File: config.mk
export PLATFORM = ihp-sg13g2
export DESIGN_NAME = uart_reg_bridge_flat
export DESIGN_NICKNAME = d
export VERILOG_FILES = /design/src/rtl/uart_pkg.sv /design/src/rtl/uart_reg_bridge_if.sv /design/src/rtl/uart_tx_handshake.sv /design/src/rtl/uart_reg_bridge.sv /design/src/flat_wrapper.sv
export SDC_FILE = /design/constraint.sdc
export NUM_CORES = 1
export LEC_CHECK = 0
export BUFFER_PORTS_ARGS = -buffer_cell sg13g2_buf_2
export CAP_MARGIN = 0
export CORE_UTILIZATION = 45
export DETAILED_ROUTE_END_ITERATION = 8
export PLACE_DENSITY = 0.78
export SYNTH_ARGS = -nofsm -noshare
export SYNTH_HDL_FRONTEND = slang
export SYNTH_HIERARCHICAL = 1
export SYNTH_SLANG_ARGS = --single-unit
File: constraint.sdc
create_clock -name clk -period 1.5 [get_ports clk]
set_input_delay 0.075 -clock clk [delete_from_list [all_inputs] [get_ports clk]]
set_output_delay 0.075 -clock clk [all_outputs]
set_load 0.01 [all_outputs]
File: src/rtl/uart_pkg.sv
// Shared definitions for the uart register bridge: FSM state encoding,
// default reply bytes and the command-byte layout.
package uart_pkg;

    typedef enum logic [2:0] {
        IDLE,
        GET_DATA,
        WRITE,
        READ,
        SEND,
        WAIT_TX
    } state_t;

    localparam logic [7:0] ACK_BYTE = 8'h06;
    localparam logic [7:0] NAK_BYTE = 8'h15;

    // Bit 7 of the command byte selects write (1) or read (0).
    localparam int RW_BIT = 7;

endpackage

File: src/rtl/uart_reg_bridge_if.sv
// Byte-level uart handshake plus the simple register bus, bundled as one interface.
interface uart_reg_bridge_if;

    logic [7:0] rx_data;
    logic       rx_ready;
    logic       rx_err;
    logic [7:0] tx_data;
    logic       tx_send;
    logic       tx_busy;
    logic [6:0] reg_addr;
    logic [7:0] reg_wdata;
    logic       reg_we;
    logic       reg_re;
    logic [7:0] reg_rdata;

    // The bridge is the slave; uart and register file together form the master side.
    modport slave (
        input  rx_data, rx_ready, rx_err, tx_busy, reg_rdata,
        output tx_data, tx_send, reg_addr, reg_wdata, reg_we, reg_re
    );

    modport master (
        output rx_data, rx_ready, rx_err, tx_busy, reg_rdata,
        input  tx_data, tx_send, reg_addr, reg_wdata, reg_we, reg_re
    );

endinterface

File: src/rtl/uart_tx_handshake.sv
// Holds tx_send with a stable byte until the transmitter has been seen idle and
// then busy, then waits for it to finish; done pulses as it returns to idle.
module uart_tx_handshake
    import uart_pkg::*;
(
    input  logic       clk,
    input  logic       reset,
    input  logic       start,
    input  logic [7:0] tx_byte,
    input  logic       tx_busy,
    output logic       tx_send,
    output logic [7:0] tx_data,
    output logic       done
);

    state_t     state, state_next;
    logic [7:0] data_next;
    logic       seen_idle, seen_idle_next;

    // NOTE: every variable written here gets a default first, so no path can infer a latch.
    always_comb begin
        state_next     = state;
        data_next      = tx_data;
        seen_idle_next = seen_idle;
        case (state)
            IDLE: begin
                if (start) begin
                    state_next     = SEND;
                    data_next      = tx_byte;
                    seen_idle_next = 1'b0;
                end
            end
            SEND: begin
                // A busy level left over from an earlier byte does not count as acceptance.
                if (!tx_busy) begin
                    seen_idle_next = 1'b1;
                end else if (seen_idle) begin
                    state_next = WAIT_TX;
                end
            end
            WAIT_TX: begin
                if (!tx_busy) begin
                    state_next = IDLE;
                end
            end
            default: state_next = IDLE;
        endcase
    end

    // NOTE: registers use non-blocking assignments so they all update from the same old values.
    always_ff @(posedge clk) begin
        if (reset) begin
            // NOTE: the data register is reset as well because it drives a visible output.
            state     <= IDLE;
            tx_data   <= '0;
            seen_idle <= 1'b0;
        end else begin
            state     <= state_next;
            tx_data   <= data_next;
            seen_idle <= seen_idle_next;
        end
    end

    assign tx_send = (state == SEND);
    assign done    = (state == WAIT_TX) && !tx_busy;

endmodule

File: src/rtl/uart_reg_bridge.sv
// Register bridge: decodes read/write command frames from the uart receiver,
// drives a simple register bus and returns one reply byte per completed frame.
module uart_reg_bridge
    import uart_pkg::*;
#(
    parameter int         TimeoutWidth = 16,
    parameter int         Timeout      = 50000,
    parameter int         RdLatency    = 1,
    parameter logic [7:0] AckByte      = ACK_BYTE,
    parameter logic [7:0] NakByte      = NAK_BYTE
) (
    input  logic             clk,
    input  logic             reset,
    uart_reg_bridge_if.slave bus,
    output logic             busy,
    output logic             timeout,
    output logic             overrun
);

    localparam logic [TimeoutWidth-1:0] TimeoutLast = TimeoutWidth'(Timeout - 1);
    localparam logic [TimeoutWidth-1:0] ReadLast    = TimeoutWidth'(RdLatency);

    state_t                  state, state_next;
    logic [TimeoutWidth-1:0] cnt, cnt_next;
    logic [6:0]              addr, addr_next;
    logic [7:0]              wdata, wdata_next;
    logic                    overrun_next;
    logic                    rx_ok;
    logic                    hs_start;
    logic                    hs_done;
    logic [7:0]              hs_byte;

    assign rx_ok = bus.rx_ready && !bus.rx_err;

    // The counter times the data-byte gap in GET_DATA and the read latency in READ.
    always_comb begin
        state_next   = state;
        cnt_next     = cnt;
        addr_next    = addr;
        wdata_next   = wdata;
        overrun_next = overrun;
        hs_start     = 1'b0;
        hs_byte      = AckByte;
        timeout      = 1'b0;
        case (state)
            IDLE: begin
                if (rx_ok) begin
                    addr_next  = bus.rx_data[6:0];
                    cnt_next   = '0;
                    state_next = bus.rx_data[RW_BIT] ? GET_DATA : READ;
                end
            end
            GET_DATA: begin
                cnt_next = cnt + 1'b1;
                if (bus.rx_ready) begin
                    if (bus.rx_err) begin
                        hs_start   = 1'b1;
                        hs_byte    = NakByte;
                        state_next = SEND;
                    end else begin
                        wdata_next = bus.rx_data;
                        state_next = WRITE;
                    end
                end else if (cnt == TimeoutLast) begin
                    timeout    = 1'b1;
                    state_next = IDLE;
                end
            end
            WRITE: begin
                hs_start   = 1'b1;
                hs_byte    = AckByte;
                state_next = SEND;
            end
            READ: begin
                cnt_next = cnt + 1'b1;
                if (cnt == ReadLast) begin
                    hs_start   = 1'b1;
                    hs_byte    = bus.reg_rdata;
                    state_next = SEND;
                end
            end
            SEND: begin
                // SEND here spans both handshake phases; the sub-module tracks them.
                if (hs_done) begin
                    state_next = IDLE;
                end
            end
            default: state_next = IDLE;
        endcase
        if (bus.rx_ready && (state inside {WRITE, READ, SEND, WAIT_TX})) begin
            overrun_next = 1'b1;
        end
    end

    always_ff @(posedge clk) begin
        if (reset) begin
            state   <= IDLE;
            cnt     <= '0;
            addr    <= '0;
            wdata   <= '0;
            overrun <= 1'b0;
        end else begin
            state   <= state_next;
            cnt     <= cnt_next;
            addr    <= addr_next;
            wdata   <= wdata_next;
            overrun <= overrun_next;
        end
    end

    assign bus.reg_addr  = addr;
    assign bus.reg_wdata = wdata;
    assign bus.reg_we    = (state == WRITE);
    assign bus.reg_re    = (state == READ) && (cnt == '0);
    assign busy          = (state != IDLE);

    uart_tx_handshake u_tx (
        .clk     (clk),
        .reset   (reset),
        .start   (hs_start),
        .tx_byte (hs_byte),
        .tx_busy (bus.tx_busy),
        .tx_send (bus.tx_send),
        .tx_data (bus.tx_data),
        .done    (hs_done)
    );

endmodule
File: src/flat_wrapper.sv
// flat-port wrapper written by rule: the top's interface ports become plain ports
module uart_reg_bridge_flat import uart_pkg::*;
#(
    parameter int         TimeoutWidth = 16,
    parameter int         Timeout      = 50000,
    parameter int         RdLatency    = 1,
    parameter logic [7:0] AckByte      = ACK_BYTE,
    parameter logic [7:0] NakByte      = NAK_BYTE
)
  (clk, reset, busy, timeout, overrun, bus_rx_data, bus_rx_ready, bus_rx_err, bus_tx_busy, bus_reg_rdata, bus_tx_data, bus_tx_send, bus_reg_addr, bus_reg_wdata, bus_reg_we, bus_reg_re);
  uart_reg_bridge_if bus_i ();
  input  logic clk;
  input  logic reset;
  output logic busy;
  output logic timeout;
  output logic overrun;
  input wire logic [$bits(bus_i.rx_data)-1:0] bus_rx_data;
  input wire logic [$bits(bus_i.rx_ready)-1:0] bus_rx_ready;
  input wire logic [$bits(bus_i.rx_err)-1:0] bus_rx_err;
  input wire logic [$bits(bus_i.tx_busy)-1:0] bus_tx_busy;
  input wire logic [$bits(bus_i.reg_rdata)-1:0] bus_reg_rdata;
  output wire logic [$bits(bus_i.tx_data)-1:0] bus_tx_data;
  output wire logic [$bits(bus_i.tx_send)-1:0] bus_tx_send;
  output wire logic [$bits(bus_i.reg_addr)-1:0] bus_reg_addr;
  output wire logic [$bits(bus_i.reg_wdata)-1:0] bus_reg_wdata;
  output wire logic [$bits(bus_i.reg_we)-1:0] bus_reg_we;
  output wire logic [$bits(bus_i.reg_re)-1:0] bus_reg_re;
  assign bus_i.rx_data = bus_rx_data;
  assign bus_i.rx_ready = bus_rx_ready;
  assign bus_i.rx_err = bus_rx_err;
  assign bus_i.tx_busy = bus_tx_busy;
  assign bus_i.reg_rdata = bus_reg_rdata;
  assign bus_tx_data = bus_i.tx_data;
  assign bus_tx_send = bus_i.tx_send;
  assign bus_reg_addr = bus_i.reg_addr;
  assign bus_reg_wdata = bus_i.reg_wdata;
  assign bus_reg_we = bus_i.reg_we;
  assign bus_reg_re = bus_i.reg_re;
  uart_reg_bridge #(.TimeoutWidth(TimeoutWidth), .Timeout(Timeout), .RdLatency(RdLatency), .AckByte(AckByte), .NakByte(NakByte)) u_core (.clk(clk), .reset(reset), .bus(bus_i), .busy(busy), .timeout(timeout), .overrun(overrun));
endmodule
File: ihp-sg13g2_excerpts/config.mk
# Some lines of ihp-sg13g2/config.mk
# The design's config.mk overrides what is set with ?=.
export DONT_USE_CELLS += \
sg13g2_lgcp_1 \
sg13g2_sighold \
sg13g2_slgcp_1 \
sg13g2_dfrbp_2
export IO_PLACER_V ?= Metal2
export IO_PLACER_H ?= Metal3
export CORE_MARGIN ?= 17.5
export PLACE_DENSITY ?= 0.65
export MIN_ROUTING_LAYER    ?= Metal2
export MAX_ROUTING_LAYER    ?= Metal5
File: ihp-sg13g2_excerpts/tech.lef
# Some lines of ihp-sg13g2/lef/sg13g2_tech.lef
LAYER Metal2
  TYPE ROUTING ;
  DIRECTION VERTICAL ;
  PITCH 0.48 ;
  WIDTH 0.20 ;
END Metal2
LAYER Metal3
  TYPE ROUTING ;
  DIRECTION HORIZONTAL ;
  PITCH 0.42 ;
  WIDTH 0.20 ;
END Metal3
LAYER Metal4
  TYPE ROUTING ;
  DIRECTION VERTICAL ;
  PITCH 0.48 ;
  WIDTH 0.20 ;
END Metal4
LAYER Metal5
  TYPE ROUTING ;
  DIRECTION HORIZONTAL ;
  PITCH 0.42 ;
  WIDTH 0.20 ;
END Metal5
# Some lines of ihp-sg13g2/lef/sg13g2_stdcell.lef
SITE CoreSite
  CLASS CORE ;
  SIZE 0.48 BY 3.78 ;
END CoreSite
File: ihp-sg13g2_excerpts/setRC.tcl
# Some lines of ihp-sg13g2/setRC.tcl
# kohm/um and pF/um, for estimates until the routed wires are extracted.
set_layer_rc -layer Metal2 -resistance 2.53519E-03 -capacitance 1.69121E-04
set_layer_rc -layer Metal3 -resistance 1.54329E-03 -capacitance 1.82832E-04
set_layer_rc -layer Metal4 -resistance 6.31424E-04 -capacitance 1.66454E-04
set_layer_rc -layer Metal5 -resistance 6.84051E-04 -capacitance 8.57431E-05
set_wire_rc -signal -resistance 2.07259E-03 -capacitance 1.73072E-04
set_wire_rc -clock -resistance 2.48603E-03 -capacitance 1.44812E-04
File: ihp-sg13g2_excerpts/cells.lib
/* Excerpt of the cell library that the flow read, with its values unchanged. Cells: for some kinds
   of gate, the type with the most instances after synthesis of the first run. Some cells of the
   worst setup path after layout of the first run are included. Delay tables are given for some arcs
   of that path, cut to the rows and columns near its slews and loads. Of an arc's conditions, only
   those that set its delay on the path are kept. The other tables are samples, cut to their first
   index points. Other cells, attributes and tables are omitted. */
/* ihp-sg13g2/lib/sg13g2_stdcell_typ_1p20V_25C.lib */
library (sg13g2_stdcell_typ_1p20V_25C) {
  delay_model : table_lookup;
  capacitive_load_unit (1,pf);
  leakage_power_unit : "1pW";
  time_unit : "1ns";
  voltage_unit : "1V";
  nom_temperature : 25;
  nom_voltage : 1.2;
  operating_conditions (sg13g2_stdcell_typ_1p20V_25C) {
    process : 1;
    temperature : 25;
    voltage : 1.2;
  }
  lu_table_template (TIMING_DELAY_7x7ds1) {
    variable_1 : input_net_transition;
    variable_2 : total_output_net_capacitance;
  }
  power_lut_template (passive_POWER_7x1ds1) {
    variable_1 : input_transition_time;
  }
  cell (sg13g2_a21oi_1) {
    area : 9.072;
    cell_leakage_power : 114.477;
    pin (Y) {
      direction : "output";
      function : "!((A1*A2)+B1)";
    }
    pin (A1) {
      direction : "input";
      capacitance : 0.00301392;
    }
    pin (A2) {
      direction : "input";
      capacitance : 0.00304949;
    }
    pin (B1) {
      direction : "input";
      capacitance : 0.00287829;
    }
  }
  cell (sg13g2_buf_8) {
    area : 23.5872;
    pin (X) {
      direction : "output";
      function : "A";
      timing () {
        related_pin : "A";
        timing_sense : positive_unate;
        timing_type : combinational;
        cell_rise (TIMING_DELAY_7x7ds1) {
          index_1 ("0.0186, 0.0966");
          index_2 ("0.001, 0.1872");
          values ( \
            "0.0558704, 0.128711", \
            "0.0936785, 0.167695" \
          );
        }
      }
    }
    pin (A) {
      direction : "input";
      capacitance : 0.00856578;
    }
  }
  cell (sg13g2_dfrbpq_1) {
    area : 48.9888;
    cell_leakage_power : 510.516;
    pin (Q) {
      direction : "output";
      function : "IQ";
      timing () {
        related_pin : "CLK";
        timing_sense : non_unate;
        timing_type : rising_edge;
        cell_fall (TIMING_DELAY_7x7ds1) {
          index_1 ("0.0186, 0.0966");
          index_2 ("0.001, 0.0234");
          values ( \
            "0.154285, 0.209118", \
            "0.191894, 0.246853" \
          );
        }
      }
    }
    pin (CLK) {
      direction : "input";
      capacitance : 0.00276968;
      internal_power () {
        rise_power (passive_POWER_7x1ds1) {
          index_1 ("0.0186, 0.0966");
          values ( \
            "0.0110468, 0.0106605" \
          );
        }
      }
    }
    pin (D) {
      direction : "input";
      capacitance : 0.00141962;
    }
    pin (RESET_B) {
      direction : "input";
      capacitance : 0.00508666;
    }
    ff (IQ,IQN) {
      clear : "RESET_B'";
      clocked_on : "CLK";
      next_state : "D";
    }
  }
  cell (sg13g2_mux2_1) {
    area : 18.144;
    cell_leakage_power : 246.339;
    pin (X) {
      direction : "output";
      function : "(!S*A0)+(S*A1)";
      timing () {
        related_pin : "S";
        timing_sense : negative_unate;
        timing_type : combinational;
        when : "(A0 * !A1)";
        cell_fall (TIMING_DELAY_7x7ds1) {
          index_1 ("0.0186, 0.0966");
          index_2 ("0.001, 0.0234, 0.039");
          values ( \
            "0.138607, 0.204684, 0.240811", \
            "0.171992, 0.237997, 0.274246" \
          );
        }
      }
    }
    pin (A0) {
      direction : "input";
      capacitance : 0.00278055;
    }
    pin (A1) {
      direction : "input";
      capacitance : 0.00288461;
    }
    pin (S) {
      direction : "input";
      capacitance : 0.00505031;
    }
  }
  cell (sg13g2_nand2b_1) {
    area : 9.072;
    cell_leakage_power : 128.618;
    pin (Y) {
      direction : "output";
      function : "!(!A_N*B)";
    }
    pin (A_N) {
      direction : "input";
      capacitance : 0.00224218;
    }
    pin (B) {
      direction : "input";
      capacitance : 0.00302537;
    }
  }
  cell (sg13g2_nand4_1) {
    area : 10.8864;
    pin (Y) {
      direction : "output";
      function : "!(A*B*C*D)";
      timing () {
        related_pin : "D";
        timing_sense : negative_unate;
        timing_type : combinational;
        cell_fall (TIMING_DELAY_7x7ds1) {
          index_1 ("0.0966, 0.174");
          index_2 ("0.001, 0.0234");
          values ( \
            "0.108794, 0.289985", \
            "0.1265, 0.313436" \
          );
        }
      }
    }
    pin (A) {
      direction : "input";
      capacitance : 0.00287103;
    }
    pin (B) {
      direction : "input";
      capacitance : 0.00301034;
    }
    pin (C) {
      direction : "input";
      capacitance : 0.00302907;
    }
    pin (D) {
      direction : "input";
      capacitance : 0.00299934;
    }
  }
  cell (sg13g2_nor2_2) {
    area : 10.8864;
    pin (Y) {
      direction : "output";
      function : "!(A+B)";
      timing () {
        related_pin : "A";
        timing_sense : negative_unate;
        timing_type : combinational;
        cell_rise (TIMING_DELAY_7x7ds1) {
          index_1 ("0.0186, 0.0966");
          index_2 ("0.001, 0.0234");
          values ( \
            "0.0393946, 0.106203", \
            "0.0627281, 0.136898" \
          );
        }
      }
    }
    pin (A) {
      direction : "input";
      capacitance : 0.00580332;
    }
    pin (B) {
      direction : "input";
      capacitance : 0.00560432;
    }
  }
  cell (sg13g2_nor3_1) {
    area : 9.072;
    cell_leakage_power : 95.0841;
    pin (Y) {
      direction : "output";
      function : "!(A+B+C)";
    }
    pin (A) {
      direction : "input";
      capacitance : 0.00301098;
    }
    pin (B) {
      direction : "input";
      capacitance : 0.00302226;
    }
    pin (C) {
      direction : "input";
      capacitance : 0.00289876;
    }
  }
}
# After elaboration in Yosys (flattened, before gate mapping)
# Index checks and enable logic that the tools add are counted.
classes:
  bitwise: 1
  mux: 29
  n_addsub: 1
  n_eq_ne: 18
  n_reduce_logical: 21
ops:
  columns: ["op", "count"]
  rows:
  - ["$pmux 16 s2", 1]
  - ["$mux 3", 10]
  - ["$add 16x1->16 const B", 1]
  - ["$eq 16x1->1 const B", 1]
  - ["$eq 16x16->1 const B", 1]
  - ["$logic_not 16->1", 1]
  - ["$mux 16", 1]
  - ["$mux 8", 2]
  - ["$pmux 8 s2", 1]
  - ["$pmux 3 s5", 1]
  - ["$eq 3x3->1 const B", 4]
  - ["$ne 2x1->1 const B", 5]
  - ["$pmux 3 s3", 1]
  - ["$mux 1", 8]
  - ["$reduce_and 4->1", 2]
  - ["$eq 3x2->1 const B", 2]
  - ["$logic_not 3->1", 2]
  - ["$ne 2x2->1 const B", 3]
  - ["$reduce_and 2->1", 3]
  - ["$reduce_and 3->1", 2]
  - ["$mux 5", 1]
  - ["$logic_and 1x1->1", 4]
  - ["$reduce_bool 2->1", 2]
  - ["$reduce_bool 4->1", 1]
  - ["9 further kinds", 10]
totals:
  elab_cells: 78
  inputBits: 21
  ff_bits: 47

# Logic depth before layout (Yosys ltp)
# Gate-level depths: netlist of the first run.
depth:
  depth_word: 5
  mapped_depth: 8
  ltp_nobuf: 7

# Modules after synthesis
# The synthesis of the first run kept the hierarchy.
modules_own_cells:
  columns: ["mod", "cells_per_inst", "area_each_um2", "n_inst"]
  rows:
  - ["uart_reg_bridge", 253, 3828.4, 1]
  - ["uart_tx_handshake", 53, 985.2, 1]

# Worst setup path before layout of the first run
# No wires, ideal clock.
synth_timing:
  path_kind: "register -> register"
  from: "reg u_core.cnt[10]"
  to: "reg u_core.u_tx.tx_data[0]"
  n_path_buf: 0
  required_ns: 1.378
  path_slack_ns: 0.009
  synth_period_minus_slack_ns: 1.491
  setup_time_ns: 0.122
  arrival_time_ns: 1.370
  stages_incl_launch_ff: 8
  path_cell_list: "dfrbpq_1 > nor4_2 > nand4_1 > nor3_2 > or2_2 > nand2b_2 > nor2_2 > mux2_1"
synth_via:
  elab_chain_cells: 4
synth_lines:
  columns: ["element", "line", "text"]
  rows:
  - ["start, declared", "uart_reg_bridge.sv:24", "logic [TimeoutWidth-1:0] cnt, cnt_next;"]
  - ["start signal, assigned", "uart_reg_bridge.sv:104", "cnt <= cnt_next;"]
  - ["$eq 16x1->1", "uart_reg_bridge.sv:76", "if (cnt == ReadLast) begin"]
  - ["$mux 1", "uart_reg_bridge.sv:76", null]
  - ["$pmux 1 s3", "uart_reg_bridge.sv:45", "case (state)"]
  - ["named net u_core.hs_start", "uart_reg_bridge.sv:29", "logic hs_start;"]
  - ["$reduce_and 2->1 (no source line)", null, null]
  - ["end signal, assigned", "uart_tx_handshake.sv:59", "tx_data <= data_next;"]
  - ["end, declared", "uart_tx_handshake.sv:12", "output logic [7:0] tx_data,"]
# The timed path passes the listed nets, and every way through them passes these cells.
# A chain may end at the register's enable or synchronous reset.

# Worst setup path in the final report of the first run
layout_timing:
  from: "reg u_core.cnt[2]"
  to: "reg u_core.u_tx.tx_data[6]"
# Same word-level chain as after synthesis.

# Use of the excerpt's cells after synthesis of the first run
synth_cells_by_type:
  columns: ["cell", "count", "total_area_um2"]
  rows:
  - ["dfrbpq_1", 46, 2253.5]
  - ["a21oi_1", 30, 272.2]
  - ["nor3_1", 30, 272.2]
  - ["nand2b_1", 26, 235.9]
  - ["mux2_1", 18, 326.6]
  - ["nand4_1", 6, 65.3]
  - ["nor2_2", 1, 10.9]
  - ["other types (25)", 149, 1377.1]
  - ["all cells", 306, 4813.6]

# Slew, load and delay along the final worst setup path of the first run
# Extracted parasitics: loads include the wires, and delays are computed at the effective capacitance, not at the whole load.
layout_launch:
  path_kind: "register -> register"
  launch_clk_at_ns: 0.2311
layout_arcs:
  columns: ["cell", "arc", "edges", "input_wire_delay_ns", "input_transition_ns", "fanout", "load_pF", "arc_delay_ns"]
  rows:
  - ["dfrbpq_1", "CLK to Q", "rise to fall", 0.0000, 0.0476, 2, 0.0118, 0.1946]
  - ["nor4_2", "A to Y", "fall to rise", 0.0001, 0.0445, 2, 0.0109, 0.1793]
  - ["nand4_1", "D to Y", "rise to fall", 0.0001, 0.1522, 2, 0.0100, 0.1960]
  - ["buf_1", "A to X", "fall to fall", 0.0001, 0.1555, 1, 0.0065, 0.1147]
  - ["nor3_2", "B to Y", "fall to rise", 0.0001, 0.0335, 2, 0.0063, 0.0930]
  - ["or2_2", "A to X", "rise to rise", 0.0001, 0.0836, 1, 0.0063, 0.1096]
  - ["nand2b_2", "B to Y", "rise to fall", 0.0000, 0.0292, 3, 0.0152, 0.0626]
  - ["nor2_2", "A to Y", "fall to rise", 0.0002, 0.0585, 1, 0.0094, 0.0776]
  - ["buf_8", "A to X", "rise to rise", 0.0001, 0.0635, 8, 0.0534, 0.0981]
  - ["mux2_1", "S to X", "rise to fall", 0.0002, 0.0399, 1, 0.0064, 0.1637]
layout_capture:
  arrival_time_ns: 1.5213
  required_ns: 1.6117
  path_slack_ns: 0.0903

==> results.md, run 1 <==
- Status: finished, final reports clean
- Setup CP Type: reg -> reg
- Dpl hpwl: 7376 µm
- Gr ovfl total: 0
- Final net count: 455
- Hold slack final: 0.01677 ns
- Final core utilization: 58.52%
- DR iter-0 viols: 195
- Setup crit end kind: register
- Dominant cells by area after synthesis: dfrbpq_1 (47%), mux2_1 (6.8%), a21oi_1 (5.7%), nor3_1 (5.7%), nand2b_1 (4.9%)
- Cell Rows: 26
- Critical path data required time: 1.61 ns
- Final Max Slew Viols: 0
- Gr usage total: 6.887%
- N_diodes: 0
- Crit-path cells: nor4_2 > nand4_1 > buf_1 > nor3_2 > or2_2 > nand2b_2 > nor2_2 > buf_8 > mux2_1
- Setup Skew: 0.009060 ns
- ANT nets after route: 0
- Die height: 138.4 µm
- Ys flop type: dfrbpq_1
- Synth top area share: 46.81%
- Placer Congestion: 0.4788
- Pre-CTS setup slack: 0.02535 ns
- Area of the core: 10100 µm²
- Fin area: 5908 µm²
- Clock Power Share: 20.7%
- Reg clk slew, reported paths: 0.05 ns
- Worst-skew pair later-pin latency: 0.23 ns
- Die width: 138.4 µm
- Well tap count: 0
- Placed cell areas: 5701 µm²
- Net Switching: 407.3 µW
- Vias: 2419
- Setup violators final: 0
- CTS Sinks: 46
- Pin count of the biggest net entering global routing: 9
- Average cell area after synthesis: 15.73 µm²
- Cts bufs inserted: 9
- # Max-Cap Violations: 0
- Reg power frac: 70.6%
- Slowest cell delay on critical path: 0.20 ns
- Startpoint Class: register
- Clock root cell: buf_4
- H-Tree Depth: 3
- Post-synthesis cell count: 306
- Fill cells: 568
- Vias per cell: 5.574
- Starting Density: 47.68%
- Pins over their fanout limit: 0
- CTS tree: done
- Yosys warns: 5
- Die area: 19160 µm²
- PnR worst setup slack: 0.09034 ns
- Unrepaired setup endpoints after global routing: no
- R2R cell count: 9
- Final worst-path cycle share: 93.98%
- Synth unique cells: 32
- Sequential share of the synthesized area: 46.81%
- Fmax achieved: 0.7094 GHz
- Dpl cells: 418
- IO Pins: 50
- P&R area growth vs syn: 22.73%
- Switching share of power: 16.85%
- Layout Cells excl Fill: 434
- P_int: 2.009 mW
- DRT Wirelength: 9390 µm
- Top cells by count, synth: dfrbpq_1 (46), a21oi_1 (30), nor3_1 (30)
- Most frequent cell after synthesis: dfrbpq_1
- Clock Tree Buf Depth: 2
- Crit path max fanout: 8
- First-pass GRT wire length: 15100 µm
- CP top delay family: simple AND/OR/NAND/NOR gates
- CP Depth: 9
- Vias in the first global route: 2380
- DRC errors left: 0
- Peak supply drop: 3567 µV
- Routed WL per cell: 21.64 µm
- Power, Total: 2.417 mW
- Share of cells above drive strength 1: 16.82%
- Crit path buf inv count: 2
- Hold Path Depth: 3
- IO Port Bufs: 49
- DR pass1 iterations: 4
- Final TNS setup: 0 ns
- PwrDens: 409.1 nW/µm²
- Hold crit path type: in -> reg
- Initial antenna violation count: 0
- Worst relative slew slack: 85.98%
- Crit path max-delay cell type: nand4_1
- Final hold vios: 0
- Biggest area consumer among synthesized cells: dfrbpq_1
- Leak: 284.3 nW
- Combinational share of power: 8.7%
- Synthesized flop and latch total: 46
- Slew at the pin closest to its max-slew limit: 0.3514 ns
- Mapped Area: 4814 µm²
- Worst path arrival time: 1.52 ns
- Final Critical Period: 1.410 ns
power groups by stage:
stage          Combinational, mW  Sequential, mW  Clock, mW
2_1_floorplan              0.130            1.73          0
3_3_place_gp               0.198            1.73          0
3_5_place_dp               0.203            1.73          0
4_1_cts                    0.206            1.70      0.519
5_1_grt                    0.236            1.71      0.564
6_report                   0.211            1.71      0.499
layer usage:
layer   track usage [%]  up-vias  wire [µm]
Metal5                0        -          0
Metal4                0        0        275
Metal3            9.635       63       3731
Metal2            19.13     1053       5383
Metal1                -     1303          -
final timing paths:
check,startpoint,end,slack [ns]
setup / recovery,u_core/cnt[2],u_core/u_tx/tx_data[6],0.09
setup reg to reg,u_core/cnt[2],u_core/u_tx/tx_data[6],0.09
hold reg to reg,u_core/overrun,u_core/overrun,0.28
hold / removal,bus_rx_data[0],u_core/bus.reg_addr[0],0.02
state kept, by name (all words and copies together) (netlist names):
name,flops
u_core/u_tx/state,2
u_core/state,3
u_core/bus.reg_wdata,8
u_core/u_tx/tx_data,8
u_core/cnt,16
u_core/bus.reg_addr,7
u_core/overrun,1
u_core/u_tx/seen_idle,1
kinds of logic after synthesis:
logic type,synth area share [%]
AND/OR/NAND/NOR,32.76
flip-flops,46.81
AO/OA/AOI/OAI,8.255
buffers and inverters,4.787
multiplexers,6.785
other,0.3015
XOR/XNOR,0.3015
layout make-up:
cell class / instances / area (µm²) / share of cell area (%)
multi-input combinational: 225 / 2315 / 39.19
sequential: 46 / 2255 / 38.18
timing repair buffer: 91 / 780.2 / 13.21
tie: 46 / 333.8 / 5.651
clock buffer: 9 / 130.6 / 2.211
inverter: 15 / 81.65 / 1.382
clock inverter: 2 / 10.89 / 0.1843
placed cells by master (no fill, tap or decap), drive strengths merged:
cell and n:
a21o 2, a21oi 30, and2 7, and3 1, and4 4, buf 99, dfrbpq 46, dlygate4sd3 1
inv 17, mux2 18, nand2 22, nand2b 27, nand3 9, nand3b 2, nand4 6, nor2 11
nor2b 21, nor3 32, nor4 8, o21ai 11, or2 4, or3 6, or4 3, tiehi 46
xor2 1
worst min-delay path, stage by stage:
cell	delay (ns)
buf_2	0.06
nand2_1	0.03
a21oi_1	0.05
what timing repair did:
action / 4_1_cts / 5_1_grt
endpoints found under the hold margin: 1 / 0
setup buffers: 0 / 4
resized for setup: 0 / 2
hold buffers: 1 / 0
endpoints found under the setup margin: 0 / 9
No activity file was read; power rests on OpenSTA's default activity.
==> run 2, diff against run 1 <==
==> constraint.sdc (replaced) <==
create_clock -name clk -period 1.5 [get_ports clk]
set_input_delay 0.15 -clock clk [delete_from_list [all_inputs] [get_ports clk]]
set_output_delay 0.15 -clock clk [all_outputs]
set_load 0.01 [all_outputs]
==> run 2 against run 1 <==
Design area decreased by 0.40%. Cell count decreased by 0.69%. Sequential power about the same. Global-route usage decreased by 0.28 points. Core utilization decreased by 0.23 points. Combinational power about the same. First-iteration DRC count decreased by 26%. Flip-flop and latch count unchanged. Power decreased by 0.37%. Worst hold slack improved by 0.066 ns. Sequential share of layout area increased by 0.12 points.
==> results.md, run 2 (synthesis results as in run 1) <==
- Pin count of the biggest net entering global routing: 9
- Fmax achieved: 0.7198 GHz
- PnR worst setup slack: 0.1108 ns
- Setup CP Type: reg -> reg
- Placer Congestion: 0.4788
- Critical Path Start: u_core/cnt[11]
- Leak: 285.0 nW
- Most frequent cells in the layout: buf_2 (53), dfrbpq_1 (46), tiehi (46)
- Vias: 2430
- Final hold vios: 0
- Worst path arrival time: 1.50 ns
- ANT nets after route: 0
- H-Tree Depth: 3
- Fill cells: 575
- Worst-skew pair later-pin latency: 0.23 ns
- DRT Wirelength: 8951 µm
- Final Critical Period: 1.389 ns
- Cell Rows: 26
- Die width: 138.4 µm
- Dpl cells: 417
- Share of cells above drive strength 1: 17.17%
- Startpoint Class: register
- DR pass1 iterations: 4
- Die height: 138.4 µm
- Clock root cell: buf_4
- N_diodes: 0
- IO Pins: 50
- Final core utilization: 58.29%
- Pins over their fanout limit: 0
- Crit-path cells: nor4_2 > nand4_1 > buf_1 > nor3_2 > or2_2 > nand2b_2 > nor2_2 > buf_8 > mux2_1
- Register area: 2253 µm²
- Final net count: 452
- PwrDens: 409.2 nW/µm²
- CTS tree: done
- Routed WL per cell: 20.77 µm
- Worst relative slew slack: 88.69%
- Slew at the pin closest to its max-slew limit: 0.2837 ns
- Area of the core: 10100 µm²
- Final Max Slew Viols: 0
- # Max-Cap Violations: 0
- P&R area growth vs syn: 22.24%
- Dpl hpwl: 7010 µm
- Reg clk slew, reported paths: 0.05 ns
- Gr usage total: 6.605%
- Setup violators final: 0
- Largest register FFs: 16
- Layout Cells excl Fill: 431
- Die area: 19160 µm²
- Setup Skew: 0.007849 ns
- Crit path max-delay cell type: dfrbpq_1
- Most common cell after layout, fill and taps aside: buf_2
- Crit path max fanout: 8
- Min-Delay Startpoint: bus_tx_busy
- Peak supply drop: 2642 µV
- Well tap count: 0
- First-pass GRT wire length: 14540 µm
- Vias per cell: 5.638
- Area of the multi-input gates: 2322 µm²
- Initial antenna violation count: 0
- Register bank with the most flops: u_core/cnt
- Starting Density: 47.68%
- CTS Sinks: 46
- Pre-CTS setup slack: 0.04484 ns
- Final worst-path cycle share: 92.62%
- Setup crit end kind: register
- Status: finished, final reports clean
- Vias in the first global route: 2409
- Critical R2R Launch: u_core/cnt[11]
- Clock Tree Buf Depth: 2
- Gr ovfl total: 0
- DRC errors left: 0
- Cts bufs inserted: 9
- Final TNS setup: 0 ns
- Critical path data required time: 1.62 ns
- Hold crit path type: in -> reg
- IO Port Bufs: 49
- Hold buffer count at CTS: 0
- Slowest cell delay on critical path: 0.22 ns
- DR iter-0 viols: 145
## run 2: cell types whose count changed in the layout (fill, tap and decap cells not counted), sizes merged
cell	previous run	this run
dlygate4sd3	1	0
buf	99	97
## run 2: layout make-up
| class | count | area share, % |
|---|---|---|
| timing repair buffer | 88 | 12.77 |
| inverter | 15 | 1.388 |
| clock buffer | 9 | 2.220 |
| sequential | 46 | 38.30 |
| multi-input combinational | 225 | 39.47 |
| clock inverter | 2 | 0.1850 |
| tie | 46 | 5.674 |
## run 2: routing by layer
metal   GRT usage [%]  vias up  routed length [µm]
Metal1              -     1293                   -
Metal2          17.75     1076                4748
Metal3          9.544       58                3801
Metal4         0.1940        3                 382
Metal5              0        -                  19
## run 2: critical path, delay by kind of cell, from the launching register on
kind | cells | cell delay, ns
and+or+nand+nor | 6 | 0.68
buffers and inverters | 2 | 0.21
DFF | 1 | 0.22
muxes | 1 | 0.15
## run 2: report_power, final
part | total (mW) | internal, mW | switching [mW]
Sequential | 1.71 | 1.69 | 0.0143
Clock | 0.491 | 0.225 | 0.267
Combinational | 0.210 | 0.0913 | 0.118
## run 2: final timing paths
check	cells after the start	slack (ns)	endpoint
worst max-delay path	9	0.11	u_core/u_tx/tx_data[5]
worst min-delay path	3	0.08	u_core/u_tx/state[0]
worst max register to register	9	0.11	u_core/u_tx/tx_data[5]
worst min register to register	2	0.28	u_core/overrun
## run 2: repair_timing
item	CTS	global route
setup buffers	1	2
resized for setup	0	2
endpoints found under the setup margin	1	9
pin swaps	1	4
## run 2: through the flow
stage	area, µm²	power (mW)	hold WS [ns]
2_1_floorplan	5133	1.856	0.2383
3_3_place_gp	5695	1.926	0.2726
3_5_place_dp	5695	1.931	0.2743
4_1_cts	5844	2.427	0.06355
5_1_grt	5884	2.506	0.07065
6_report	5884	2.408	0.08248
